[src/rtl/mips_pkg.sv]
// mips_pkg: shared constants and types for the MIPS instruction-fetch path
package mips_pkg;
  localparam int WORD_W = 32;
  localparam logic [WORD_W-1:0] PC_STEP = 32'd4;
  localparam logic [WORD_W-1:0] PC_RESET_DEFAULT = 32'h0000_0000;
  localparam logic [WORD_W-1:0] NOP_INST = 32'h0000_0000;
  typedef struct packed {
    logic [WORD_W-1:0] inst;
    logic [WORD_W-1:0] pc;
  } fetch_entry_t;
endpackage

[src/rtl/mips_fetch_stage_if.sv]
// mips_fetch_stage_if: instruction-memory, redirect and downstream handshake bundle
interface mips_fetch_stage_if #(parameter int IMEM_AW = 10);
  import mips_pkg::*;
  logic imem_en;
  logic [IMEM_AW-1:0] imem_addr;
  logic [WORD_W-1:0] imem_rdata;
  logic redirect;
  logic [WORD_W-1:0] redirect_pc;
  logic [WORD_W-1:0] INST;
  logic [WORD_W-1:0] inst_pc;
  logic inst_valid;
  logic inst_ready;
  modport master (
    output imem_en, imem_addr, INST, inst_pc, inst_valid,
    input imem_rdata, redirect, redirect_pc, inst_ready
  );
  modport slave (
    input imem_en, imem_addr, INST, inst_pc, inst_valid,
    output imem_rdata, redirect, redirect_pc, inst_ready
  );
endinterface

[src/rtl/fetch_buf.sv]
// fetch_buf: 2-entry registered queue of {inst, pc}; head is always entry 0
module fetch_buf import mips_pkg::*; (
  input  logic         CLK,
  input  logic         RST,
  input  logic         i_push,
  input  fetch_entry_t i_push_data,
  input  logic         i_pop,
  input  logic         i_flush,
  output fetch_entry_t o_head,
  output logic [1:0]   o_count
);
  fetch_entry_t r_q0, r_q1;
  logic [1:0] r_count;
  logic [1:0] w_slot;
  logic w_wr0, w_wr1;
  always_comb begin
    w_slot = r_count - {1'b0, i_pop};
    w_wr0 = i_push && w_slot == 2'd0;
    w_wr1 = i_push && w_slot == 2'd1;
  end
  always_ff @(posedge CLK) begin
    if (!RST) begin
      r_q0 <= '{inst: NOP_INST, pc: '0};
      r_q1 <= '{inst: NOP_INST, pc: '0};
      r_count <= '0;
    end else if (i_flush) begin
      r_count <= '0;
    end else begin
      assert (!(i_push && !i_pop && r_count == 2'd2));
      r_q0 <= w_wr0 ? i_push_data : (i_pop ? r_q1 : r_q0);
      r_q1 <= w_wr1 ? i_push_data : r_q1;
      r_count <= r_count + {1'b0, i_push} - {1'b0, i_pop};
    end
  end
  assign o_head = r_q0;
  assign o_count = r_count;
endmodule

[src/rtl/mips_fetch_stage.sv]
// mips_fetch_stage: PC register and issue control feeding a 2-entry instruction queue
module mips_fetch_stage import mips_pkg::*; #(
  parameter logic [WORD_W-1:0] PC_RESET = PC_RESET_DEFAULT,
  parameter int IMEM_AW = 10
) (
  input logic CLK,
  input logic RST,
  mips_fetch_stage_if.master bus
);
  logic [WORD_W-1:0] r_fetch_pc, r_req_pc;
  logic r_inflight;
  logic [1:0] w_count;
  fetch_entry_t w_head, w_push_data;
  logic w_pop, w_issue;
  logic [2:0] w_occ;
  logic [WORD_W-1:0] w_pc;
  always_comb begin
    w_pop = (w_count != 2'd0) & bus.inst_ready;
    // occupancy the queue will hold once this cycle's pop and pending response settle
    w_occ = {1'b0, w_count} + {2'b0, r_inflight} - {2'b0, w_pop};
    w_issue = RST & (bus.redirect | (w_occ < 3'd2));
    w_pc = bus.redirect ? {bus.redirect_pc[WORD_W-1:2], 2'b00} : r_fetch_pc;
    w_push_data = '{inst: bus.imem_rdata, pc: r_req_pc};
  end
  always_ff @(posedge CLK) begin
    if (!RST) begin
      r_fetch_pc <= PC_RESET;
      r_req_pc <= '0;
      r_inflight <= 1'b0;
    end else begin
      r_inflight <= w_issue;
      if (w_issue) begin
        r_req_pc <= w_pc;
        r_fetch_pc <= w_pc + PC_STEP;
      end
    end
  end
  fetch_buf u_buf (
    .CLK(CLK),
    .RST(RST),
    .i_push(r_inflight & ~bus.redirect),
    .i_push_data(w_push_data),
    .i_pop(w_pop),
    .i_flush(bus.redirect),
    .o_head(w_head),
    .o_count(w_count)
  );
  assign bus.imem_en = w_issue;
  assign bus.imem_addr = RST ? w_pc[IMEM_AW+1:2] : PC_RESET[IMEM_AW+1:2];
  assign bus.INST = w_head.inst;
  assign bus.inst_pc = w_head.pc;
  assign bus.inst_valid = w_count != 2'd0;
endmodule

[src/flat_wrapper.sv]
// flat-port wrapper written by rule: the top's interface ports become plain ports
module mips_fetch_stage_flat import mips_pkg::*;
#(
  parameter logic [WORD_W-1:0] PC_RESET = PC_RESET_DEFAULT,
  parameter int IMEM_AW = 10
)
  (CLK, RST, bus_imem_en, bus_imem_addr, bus_INST, bus_inst_pc, bus_inst_valid, bus_imem_rdata, bus_redirect, bus_redirect_pc, bus_inst_ready);
  mips_fetch_stage_if #(.IMEM_AW(IMEM_AW)) bus_i ();
  input logic CLK;
  input logic RST;
  output wire logic [$bits(bus_i.imem_en)-1:0] bus_imem_en;
  output wire logic [$bits(bus_i.imem_addr)-1:0] bus_imem_addr;
  output wire logic [$bits(bus_i.INST)-1:0] bus_INST;
  output wire logic [$bits(bus_i.inst_pc)-1:0] bus_inst_pc;
  output wire logic [$bits(bus_i.inst_valid)-1:0] bus_inst_valid;
  input wire logic [$bits(bus_i.imem_rdata)-1:0] bus_imem_rdata;
  input wire logic [$bits(bus_i.redirect)-1:0] bus_redirect;
  input wire logic [$bits(bus_i.redirect_pc)-1:0] bus_redirect_pc;
  input wire logic [$bits(bus_i.inst_ready)-1:0] bus_inst_ready;
  assign bus_imem_en = bus_i.imem_en;
  assign bus_imem_addr = bus_i.imem_addr;
  assign bus_INST = bus_i.INST;
  assign bus_inst_pc = bus_i.inst_pc;
  assign bus_inst_valid = bus_i.inst_valid;
  assign bus_i.imem_rdata = bus_imem_rdata;
  assign bus_i.redirect = bus_redirect;
  assign bus_i.redirect_pc = bus_redirect_pc;
  assign bus_i.inst_ready = bus_inst_ready;
  mips_fetch_stage #(.PC_RESET(PC_RESET), .IMEM_AW(IMEM_AW)) u_core (.CLK(CLK), .RST(RST), .bus(bus_i));
endmodule
[config.mk]
export PLATFORM = asap7
export DESIGN_NAME = mips_fetch_stage_flat
export DESIGN_NICKNAME = d
export VERILOG_FILES = /design/src/rtl/mips_pkg.sv /design/src/rtl/mips_fetch_stage_if.sv /design/src/rtl/fetch_buf.sv /design/src/rtl/mips_fetch_stage.sv /design/src/flat_wrapper.sv
export SDC_FILE = /design/constraint.sdc
export NUM_CORES = 1
export LEC_CHECK = 0
export BUFFER_PORTS_ARGS = -buffer_cell BUFx2_ASAP7_75t_R
export CORE_MARGIN = 1.2
export CORE_UTILIZATION = 40
export CORNER = TC
export CTS_CLUSTER_SIZE = 10
export DETAILED_ROUTE_END_ITERATION = 8
export PLACE_DENSITY = 0.66
export SYNTH_ARGS = -nofsm -noshare
export SYNTH_HDL_FRONTEND = slang
export SYNTH_SLANG_ARGS = --single-unit
[constraint.sdc]
# times in ps, capacitances in fF
create_clock -name CLK -period 254 [get_ports CLK]
set_input_delay 38.1 -clock CLK [delete_from_list [all_inputs] [get_ports CLK]]
set_output_delay 38.1 -clock CLK [all_outputs]
set_load 10 [all_outputs]
==> qor.yml, run 1 <==
status: "finished, violations left"
violations: "setup timing"
fp.dieH_um: 21.07
worst_slack_ps: -78.92
hold_end: "u_core.u_buf.o_count[1]$_SDFF_PP0_"
critPathArrivalTime_ps: 295
overflow: 0
setup_tns_ps: -7840
cts_tree: "built"
clk_latency_ps: 90
io_buffers: 139
first_pass_iters: 4
via_count: 11530
path_cells: "BUFx3 -> AO211x2 -> OA211x2 -> BUFx6f -> BUFx12f"
m2_length_um: 1420
grt_pass1_wl_um: 5198
ys_warn_count: 1
internal_power_mw: 1.548
fin_hold_ws_ps: 3.799
netlist_instances: 1165
finalSetupViolations: 196
p_sw_share_pct: 28.95
clkTransAtPathRegs_ps: 24
finalHoldViolCount: 0
dp_hpwl_um: 2102
cts_root_buf: "BUFx4"
min-delay-start: "bus_inst_ready"
final_common_cell: "INVx1"
wl_m3_um: 1707
cp_slowest_stage_delay_ps: 65
ys_types: 40
wl_um: 3568
area_growth_pct: 41.95
grt_pass1_vias: 10210
p_total_mw: 2.180
drv_cap: 0
fmax_ghz: 3.004
seq_power_share_pct: 43.3
fin_cells: 1665
fillers: 1642
rr_worst_depth: 10
path_class: "reg2out"
reg2reg_from: "u_core.u_buf.o_count[0]$_SDFF_PP0_"
synthesis.area_um2: 139.4
leakagePower_nw: 237.6
crit_fanout: 4
dr_wl_m4_um: 347
wire_per_inst_um: 2.143
drc: 0
clk_path_buf_depth: 2
dp.cells: 1466
track_usage_pct: 9.068
fin_crit_ps: 332.9
syn_avg_cell_area_um2: 0.1196
p_sw_mw: 0.6309
finalInstanceArea_um2: 197.8
nets: 1584
slew_viol_final: 0
dp_slack_ps: -57.21
cts_sinks: 187
slew_headroom_pct: 63.87
power_frac_clock_pct: 35.3
placed_cell_area_um2: 159.4
hold_class: "in2reg"
yosysSeqAreaShare_pct: 39.13
rrSetupSlack_ps: -62
grt_start_max_net_pins: 103
cp.required_ps: 216
ioPinCount: 144
ys_ff_latch: 187
p_comb_share_pct: 21.3
h-tree-depth: 4
via_per_inst: 6.927
critPathLaunchType: "register"
tightest_slew_ps: 115.6
rr_endpoint: "u_core.u_buf.r_q1[17]$_SDFFE_PN0P_"
core_area_um2: 341.1
cp_slowest_cell: "DFFHQNx1"
powerDensity_mw_per_mm2: 11020
drtIter0Drc: 324
ant_nets: 0
fin_skew_ps: 8.831
die_x_um: 21.07
antenna-diode-count: 0
gp_congestion: 0.5607
regArea_um2: 54.54
final_cell_mix: "192 x INVx1, 190 x BUFx2, 186 x DFFHQNx1"
rsz0062_at_grt: "true"
numCtsBuffers: 17
hold_path_depth: 4
multiInputGateArea_um2: 75.01
end_kind: "primary output"
final_core_util_pct: 58.01
post-route-period-util_pct: 131.1
rows: 68
drive_gt1_share_pct: 55.85
irDropWorstVdd_uv: 4270
initial_core_util_pct: 40.86
die_area_um2: 443.8
flip-flops by register name, indices dropped and copies added (netlist names):
| register | count |
|---|---|
| u_core.u_buf.o_count | 2 |
| u_core.r_fetch_pc | 30 |
| u_core.r_inflight | 1 |
| u_core.u_buf.r_q1 | 62 |
| u_core.r_req_pc | 30 |
| u_core.u_buf.o_head | 62 |
metal layers:
metal	vias up	global-route usage, %	share of wire, %
M1	4550	-	-
M2	6179	21.90	40
M3	713	17.67	48
M4	91	2.384	9.7
M5	0	2.186	2.6
M6	0	0	0
M7	-	0	0
cell usage after synthesis:
master      n  area share (%)
XOR2x2      6            0.69
INVx1     194             6.1
AND5x2      1            0.21
OA21x2     11            0.81
XNOR2x2     4            0.46
BUFx6f      3            0.31
AND4x2      1           0.084
AND3x4      2            0.29
BUFx3       2            0.13
OA222x2     1            0.13
AND2x2    112             7.0
AND2x4      1            0.10
TIELOx1     1           0.031
OR4x1       1           0.073
NOR2x1     21             1.3
NAND3x1     6            0.69
AO31x2      1            0.17
AO21x1    103             6.5
AO32x1     21             1.8
AO33x2      1            0.10
OA211x2   159              13
INVx2       1           0.042
NAND2x1   151             9.5
AO21x2      1           0.073
AOI22x1     3            0.31
AND4x1      8            0.59
OR3x1      38             2.4
AND3x1     17             1.1
DFFHQNx1  187              39
NOR3x1      2            0.23
OAI21x1     2            0.17
AO211x2     1            0.17
BUFx2      82             4.3
BUFx12f     2            0.38
OA22x2      1            0.10
OR2x2       9            0.56
AND5x1      2            0.17
AO221x1     3            0.31
AND3x2      1           0.073
AO221x2     2            0.23
cells by family after synthesis:
kind of cell	Yosys count	share of synthesized area [%]
simple gates	373	24.35
compound gates	310	24.10
buf+inv	284	11.24
flops	187	39.13
xor+xnor	10	1.151
other cells	1	0.03138
worst max path at each step:
| stage | from | end | slack, ps | cells past startpoint |
|---|---|---|---|---|
| after global placement | bus_redirect | u_core.r_fetch_pc[31]$_SDFFE_PN0P_ | -56 | 9 |
| after floorplan | u_core.u_buf.o_count[0]$_SDFF_PP0_ | u_core.u_buf.o_head[32]$_SDFFE_PN0P_ | -22 | 7 |
| after detailed placement | bus_redirect | u_core.r_fetch_pc[31]$_SDFFE_PN0P_ | -57 | 9 |
| after CTS | u_core.u_buf.o_count[1]$_SDFF_PP0_ | bus_imem_en | -85 | 5 |
| final | u_core.u_buf.o_count[1]$_SDFF_PP0_ | bus_imem_en | -79 | 5 |
| after global routing | u_core.u_buf.o_count[1]$_SDFF_PP0_ | bus_imem_en | -89 | 5 |
timing repair:
action                                 CTS  global route
gates cloned                            19            27
hold buffers                            64             2
gates resized for setup                130           172
pin swaps                               50           122
setup buffers                           29            33
endpoints found under the hold margin   64             2
setup endpoints to repair              187           194
cell type report:
class | instances | area share, %
repair buffers | 418 | 24.53
flip-flops and latches | 187 | 27.57
clock buffers | 20 | 2.181
inverters | 195 | 4.333
multi-input cells | 695 | 37.92
tie cells | 2 | 0.04422
clock inverters | 12 | 1.422
well taps | 136 | 2.005
power by group through the flow:
stage	Combinational, mW	Sequential (mW)	Clock (mW)
after detailed placement	0.380	0.974	0
after floorplan	0.287	0.973	0
after global routing	0.482	0.946	0.802
final	0.465	0.945	0.770
after global placement	0.378	0.974	0
after CTS	0.432	0.942	0.777
worst max-delay path: cells and delay by family (launching register included):
family	cells	cell delay, ps
DFF	1	65
AOI/OAI and AO/OA	2	65
buffers and inverters	3	71
(Power assumes the default switching activity.)
==> inputs of run 2 (changes only) <==
--- a/config.mk
+++ b/config.mk
@@ -11,6 +11,7 @@
 export CORNER = TC
 export CTS_CLUSTER_SIZE = 10
 export DETAILED_ROUTE_END_ITERATION = 8
+export HOLD_SLACK_MARGIN = 6.0
 export PLACE_DENSITY = 0.66
 export SYNTH_ARGS = -nofsm -noshare
 export SYNTH_HDL_FRONTEND = slang
==> run 2 against run 1 <==
  * The flow still finishes with violations (setup timing)
  * Fmax is 0.28% higher
  * Clock power hardly changed
  * Non-clock buffer count is 2 higher
  * Power is 0.18% higher
  * Hold slack better by 11 ps
==> qor.yml, run 2 (synthesized netlist as in run 1, its figures left out) <==
critPathLaunchType: "register"
cts_tree: "built"
finalHoldViolCount: 0  # unchanged
crit_fanout: 4  # unchanged
drtIter0Drc: 342  # +5.6%
rsz0062_at_grt: "true"
via_count: 11550  # +0.12%
overflow: 0  # unchanged
clk_path_buf_depth: 2  # unchanged
grt_pass1_wl_um: 5172  # -0.50%
slew_headroom_pct: 73.22  # +9.3 points
drv_cap: 0  # unchanged
drive_gt1_share_pct: 56.43  # +0.58 points
dp_hpwl_um: 2102  # unchanged
track_usage_pct: 9.024  # -0.044 points
core_area_um2: 341.1  # unchanged
final_core_util_pct: 58.20  # +0.19 points
fmax_ghz: 3.012  # +0.28%
rr_worst_depth: 10  # unchanged
cts_sinks: 187  # unchanged
violations: "setup timing"
rows: 68  # unchanged
hold_class: "in2reg"
final_cell_mix: "192 x INVx1, 187 x BUFx2, 186 x DFFHQNx1"
grt_pass1_vias: 10190  # -0.13%
cpLargestDelayFamily: "buffers and inverters"
worst_slack_ps: -77.99  # +0.9289 ps
wl_um: 3570  # about the same
ioPinCount: 144  # unchanged
initial_core_util_pct: 40.86  # unchanged
die_x_um: 21.07  # unchanged
io_buffers: 139  # unchanged
finalInstanceArea_um2: 198.5  # +0.33%
powerDensity_mw_per_mm2: 11000  # -0.16%
cp_slowest_stage_delay_ps: 65  # about the same
gp_congestion: 0.5607  # unchanged
leakagePower_nw: 238.7  # +0.45%
grt_start_max_net_pins: 103  # unchanged
p_total_mw: 2.183  # +0.18%
cp_slowest_cell: "DFFHQNx1"
hold_path_depth: 4  # unchanged
cp.depth: 5  # unchanged
cp.required_ps: 216  # about the same
status: "finished, violations left"
fin_skew_ps: 8.284  # -0.5470 ps
placed_cell_area_um2: 159.4  # unchanged
ant_nets: 0  # unchanged
die_area_um2: 443.8  # unchanged
path_cells: "BUFx3 -> AO211x2 -> OA211x2 -> BUFx6f -> BUFx12f"
slew_viol_final: 0  # unchanged
clk_latency_ps: 89  # about the same
cts_root_buf: "BUFx4"
h-tree-depth: 4  # unchanged
numCtsBuffers: 17  # unchanged
first_pass_iters: 4  # unchanged
final_common_cell: "INVx1"
fp.dieH_um: 21.07  # unchanged
end_kind: "primary output"
clkTransAtPathRegs_ps: 21  # -3 ps
cp_num_buf_inv: 3  # unchanged
critPathArrivalTime_ps: 294  # about the same
finalSetupViolations: 196  # unchanged
irDropWorstVdd_uv: 4273  # about the same
area_growth_pct: 42.42
via_per_inst: 6.927  # about the same
drc: 0  # unchanged
tightest_slew_ps: 85.69  # -29.92 ps
fin_hold_ws_ps: 14.51  # +10.71 ps
wire_per_inst_um: 2.142  # about the same
antenna-diode-count: 0  # unchanged
path_class: "reg2out"
dp_slack_ps: -57.21  # unchanged
nets: 1586  # +0.13%
post-route-period-util_pct: 130.7  # -0.37 points
fin_crit_ps: 332.0  # -0.9289 ps
==> run 2: cell type report <==
| cell class | count | area (µm²) |
|---|---|---|
| Clock buffer | 20 | 4.316 |
| Clock inverter | 12 | 2.814 |
| Fill cell | 1635 | 142.6 |
| Inverter | 195 | 8.573 |
| Multi-Input combinational cell | 695 | 75.48 |
| Sequential cell | 187 | 54.54 |
| Tap cell | 136 | 3.966 |
| Tie cell | 2 | 0.08748 |
| Timing Repair Buffer | 420 | 48.71 |
==> run 2: stage by stage <==
step,TNS (ps),instances
after floorplan,-1276,1166
after global placement,-6005,1466
after detailed placement,-6135,1466
after CTS,-3480,1614
after global routing,-9133,1667
final,-7771,1667
==> run 2: per-layer routing <==
layer	wire length, µm	global-route usage, %	share of wire, %
M7	0	0	0
M6	0	0	0
M5	82	2.140	2.3
M4	344	2.349	9.6
M3	1725	17.64	48
M2	1417	21.78	40
==> run 2: path summary, 6_finish.rpt <==
| check | to | startpoint | slack (ps) |
|---|---|---|---|
| max | bus_imem_en | u_core.u_buf.o_count[1]$_SDFF_PP0_ | -78 |
| min | u_core.u_buf.r_q1[36]$_SDFFE_PN0P_ | bus_imem_rdata[4] | 15 |
| max reg2reg | u_core.u_buf.r_q1[17]$_SDFFE_PN0P_ | u_core.u_buf.o_count[0]$_SDFF_PP0_ | -61 |
| min reg2reg | u_core.r_fetch_pc[13]$_SDFFE_PN0P_ | u_core.r_fetch_pc[13]$_SDFFE_PN0P_ | 66 |
==> run 2: tightest hold or removal path: stages <==
cell	delay, ps
BUFx2	15
BUFx2	17
BUFx2	18
OA211x2	30
==> run 2: report_power, final <==
| group | leakage (nW) | switching (mW) | total [mW] | internal (mW) |
|---|---|---|---|---|
| Sequential | 41.6 | 0.0263 | 0.945 | 0.919 |
| Clock | 8.29 | 0.380 | 0.771 | 0.392 |
| Combinational | 189 | 0.227 | 0.467 | 0.239 |
| Total | 239 | 0.633 | 2.18 | 1.55 |
==> run 2: timing repair <==
action                                  in CTS  in global routing
gates resized for setup                    130                184
setup buffers                               29                 33
hold buffers                                68                  0
gates cloned                                19                 27
endpoints found under the setup margin     187                194
endpoints found under the hold margin       68                  0
pin swaps                                   50                119
==> inputs of run 3 (changes only) <==
--- a/config.mk
+++ b/config.mk
@@ -5,7 +5,7 @@
 export SDC_FILE = /design/constraint.sdc
 export NUM_CORES = 1
 export LEC_CHECK = 0
-export BUFFER_PORTS_ARGS = -buffer_cell BUFx2_ASAP7_75t_R
+export BUFFER_PORTS_ARGS = -buffer_cell BUFx3_ASAP7_75t_R
 export CORE_MARGIN = 1.2
 export CORE_UTILIZATION = 40
 export CORNER = TC
@@ -13,6 +13,7 @@
 export DETAILED_ROUTE_END_ITERATION = 8
 export HOLD_SLACK_MARGIN = 6.0
 export PLACE_DENSITY = 0.66
+export RECOVER_POWER = 100
 export SYNTH_ARGS = -nofsm -noshare
 export SYNTH_HDL_FRONTEND = slang
 export SYNTH_SLANG_ARGS = --single-unit
==> run 3 against run 2 <==
  * The flow still finishes with violations (setup timing)
  * Design area fell by 2.0%
  * First-iteration DRC count fell by 19%
  * Register-to-register slack improved by 2 ps
  * Fmax rose by 4.3%
  * Hold slack improved by 0.32 ps
  * Highest routed layer unchanged
  * Clock power rose by 7.0%
  * Global-route usage rose by 0.46 points
  * Worst setup slack improved by 14 ps
  * Final cell count fell by 0.36%
  * Sequential power barely moved
==> qor.yml, run 3 (synthesized netlist as in run 1, its figures left out) <==
fin_skew_ps: 6.209  # -2.075 ps
worst_slack_ps: -64.33  # +13.67 ps
first_pass_iters: 4  # unchanged
p_comb_share_pct: 20.9  # -0.5 points
die_x_um: 21.07  # unchanged
dp.cells: 1463  # -0.20%
rsz0062_at_grt: "true"
initial_core_util_pct: 40.86  # unchanged
leakagePower_nw: 229.8  # -3.7%
cts_root_buf: "BUFx4"
grt_start_max_net_pins: 54  # -48%
fmax_ghz: 3.141  # +4.3%
clk_path_buf_depth: 2  # unchanged
dp_hpwl_um: 2088  # -0.70%
drtIter0Drc: 277  # -19%
final_core_util_pct: 57.03  # -1.2 points
cp_slowest_stage_delay_ps: 61  # -4 ps
power_frac_clock_pct: 36.9  # +1.6 points
grt_pass1_wl_um: 5410  # +4.6%
slew_viol_final: 0  # unchanged
seq_power_share_pct: 42.3  # -1.0 points
p_total_mw: 2.237  # +2.4%
cpLargestDelayFamily: "compound AO/OA/AOI/OAI gates"
die_area_um2: 443.8  # unchanged
clk_latency_ps: 87  # -2 ps
irDropWorstVdd_uv: 4889  # +14%
internal_power_mw: 1.639  # +5.7%
clkTransAtPathRegs_ps: 18  # -3 ps
path_class: "reg2out"
powerDensity_mw_per_mm2: 11500  # +4.5%
fp.dieH_um: 21.07  # unchanged
cts_sinks: 187  # unchanged
placed_cell_area_um2: 160.7  # +0.80%
violations: "setup timing"
cp_slowest_cell: "DFFHQNx2"
finalSetupViolations: 196  # unchanged
area_growth_pct: 39.57
final_cell_mix: "193 x INVx1, 190 x BUFx3, 186 x DFFHQNx1"
overflow: 0  # unchanged
numCtsBuffers: 17  # unchanged
antenna-diode-count: 0  # unchanged
rows: 68  # unchanged
ioPinCount: 144  # unchanged
slew_headroom_pct: 73.06  # -0.16 points
finalHoldViolCount: 0  # unchanged
status: "finished, violations left"
crit_fanout: 2  # -2
h-tree-depth: 4  # unchanged
nets: 1580  # -0.38%
hold_class: "in2reg"
fin_cells: 1661  # -0.36%
ant_nets: 0  # unchanged
drc: 0  # unchanged
critPathLaunchType: "register"
io_buffers: 139  # unchanged
final_common_cell: "INVx1"
core_area_um2: 341.1  # unchanged
p_sw_share_pct: 26.73  # -2.3 points
p_sw_mw: 0.5978  # -5.6%
drive_gt1_share_pct: 55.80  # -0.63 points
via_count: 11450  # -0.81%
critPathArrivalTime_ps: 280  # -14 ps
cp.required_ps: 216  # about the same
setup_tns_ps: -8278  # -506.6 ps
via_per_inst: 6.895  # -0.46%
finalInstanceArea_um2: 194.5  # -2.0%
cts_tree: "built"
track_usage_pct: 9.481  # +0.46 points
tightest_slew_ps: 86.21  # +0.5249 ps
cp_num_buf_inv: 3  # unchanged
end_kind: "primary output"
post-route-period-util_pct: 125.3  # -5.4 points
fillers: 1689  # +3.3%
grt_pass1_vias: 10260  # +0.65%
wire_per_inst_um: 2.123  # -0.88%
gp_congestion: 0.5471  # -2.4%
wl_um: 3526  # -1.2%
path_cells: "BUFx3 -> AO211x2 -> OA211x2 -> BUFx6f -> BUFx12f"
fin_crit_ps: 318.3  # -13.67 ps
drv_cap: 0  # unchanged
## run 3: cell types whose count changed in the layout (fill, tap and decap cells not counted), sizes merged
cell	delta
BUF	+1
OR2	-1
CKINVDC	-6
## run 3: power groups by stage
stage	registers, mW	clock network, mW	logic [mW]
after floorplan	0.973	0	0.287
after global placement	0.973	0	0.390
after detailed placement	0.973	0	0.391
after CTS	0.944	0.829	0.460
after global routing	0.945	0.856	0.484
final	0.945	0.825	0.467
## run 3: worst reg2reg max path, stage by stage (launching register included)
cell and delay, ps:
DFFHQNx2 61, BUFx3 23, BUFx2 23, OR2x2 26
OR2x2 23, AO21x2 36, BUFx6f 27, BUFx12f 20
BUFx16f 26, NAND2x2 10, OA211x2 27
## run 3: what timing repair did
action / CTS / global route
cloned: 38 / 4
pin swaps: 69 / 29
endpoints found under the hold margin: 65 / 0
setup buffers: 49 / 17
hold buffers: 65 / 0
resized for setup: 202 / 55
endpoints found under the setup margin: 143 / 196
## run 3: per-stage QoR
step                      hold slack [ps]  setup WS [ps]
after detailed placement            64.82         -71.67
after global placement              64.86         -65.46
after floorplan                     57.50         -22.19
after global routing                8.679         -71.94
final                               14.83         -64.33
after CTS                           10.57         -63.25
## run 3: area by class of cell
cell class	instances	area [µm²]	share of cell area (%)
clock buffers	26	5.642	2.901
clock inverters	6	0.8602	0.4422
inverters	195	8.558	4.400
multi-input cells	694	74.64	38.37
flip-flops and latches	187	54.54	28.04
well taps	136	3.966	2.039
tie cells	2	0.08748	0.04497
repair buffers	415	46.22	23.76
## run 3: final timing paths
kind	startpoint	depth (start not counted)	slack, ps	end
worst max-delay path	u_core.u_buf.o_count[0]$_SDFF_PP0_	5	-64	bus_imem_en
worst min-delay path	bus_redirect_pc[26]	4	15	u_core.r_fetch_pc[26]$_SDFFE_PN0P_
worst max register to register	u_core.u_buf.o_count[0]$_SDFF_PP0_	10	-59	u_core.u_buf.r_q1[21]$_SDFFE_PN0P_
worst min register to register	u_core.r_fetch_pc[13]$_SDFFE_PN0P_	2	65	u_core.r_fetch_pc[13]$_SDFFE_PN0P_
## run 3: per-layer routing
layer | vias to the layer above | track usage, % | routed length (µm)
M1 | 4540 | - | -
M2 | 6153 | 23.34 | 1427
M5 | 0 | 1.911 | 71
M3 | 672 | 18.72 | 1685
M4 | 88 | 2.049 | 342
M6 | 0 | 0 | 0
M7 | - | 0 | 0
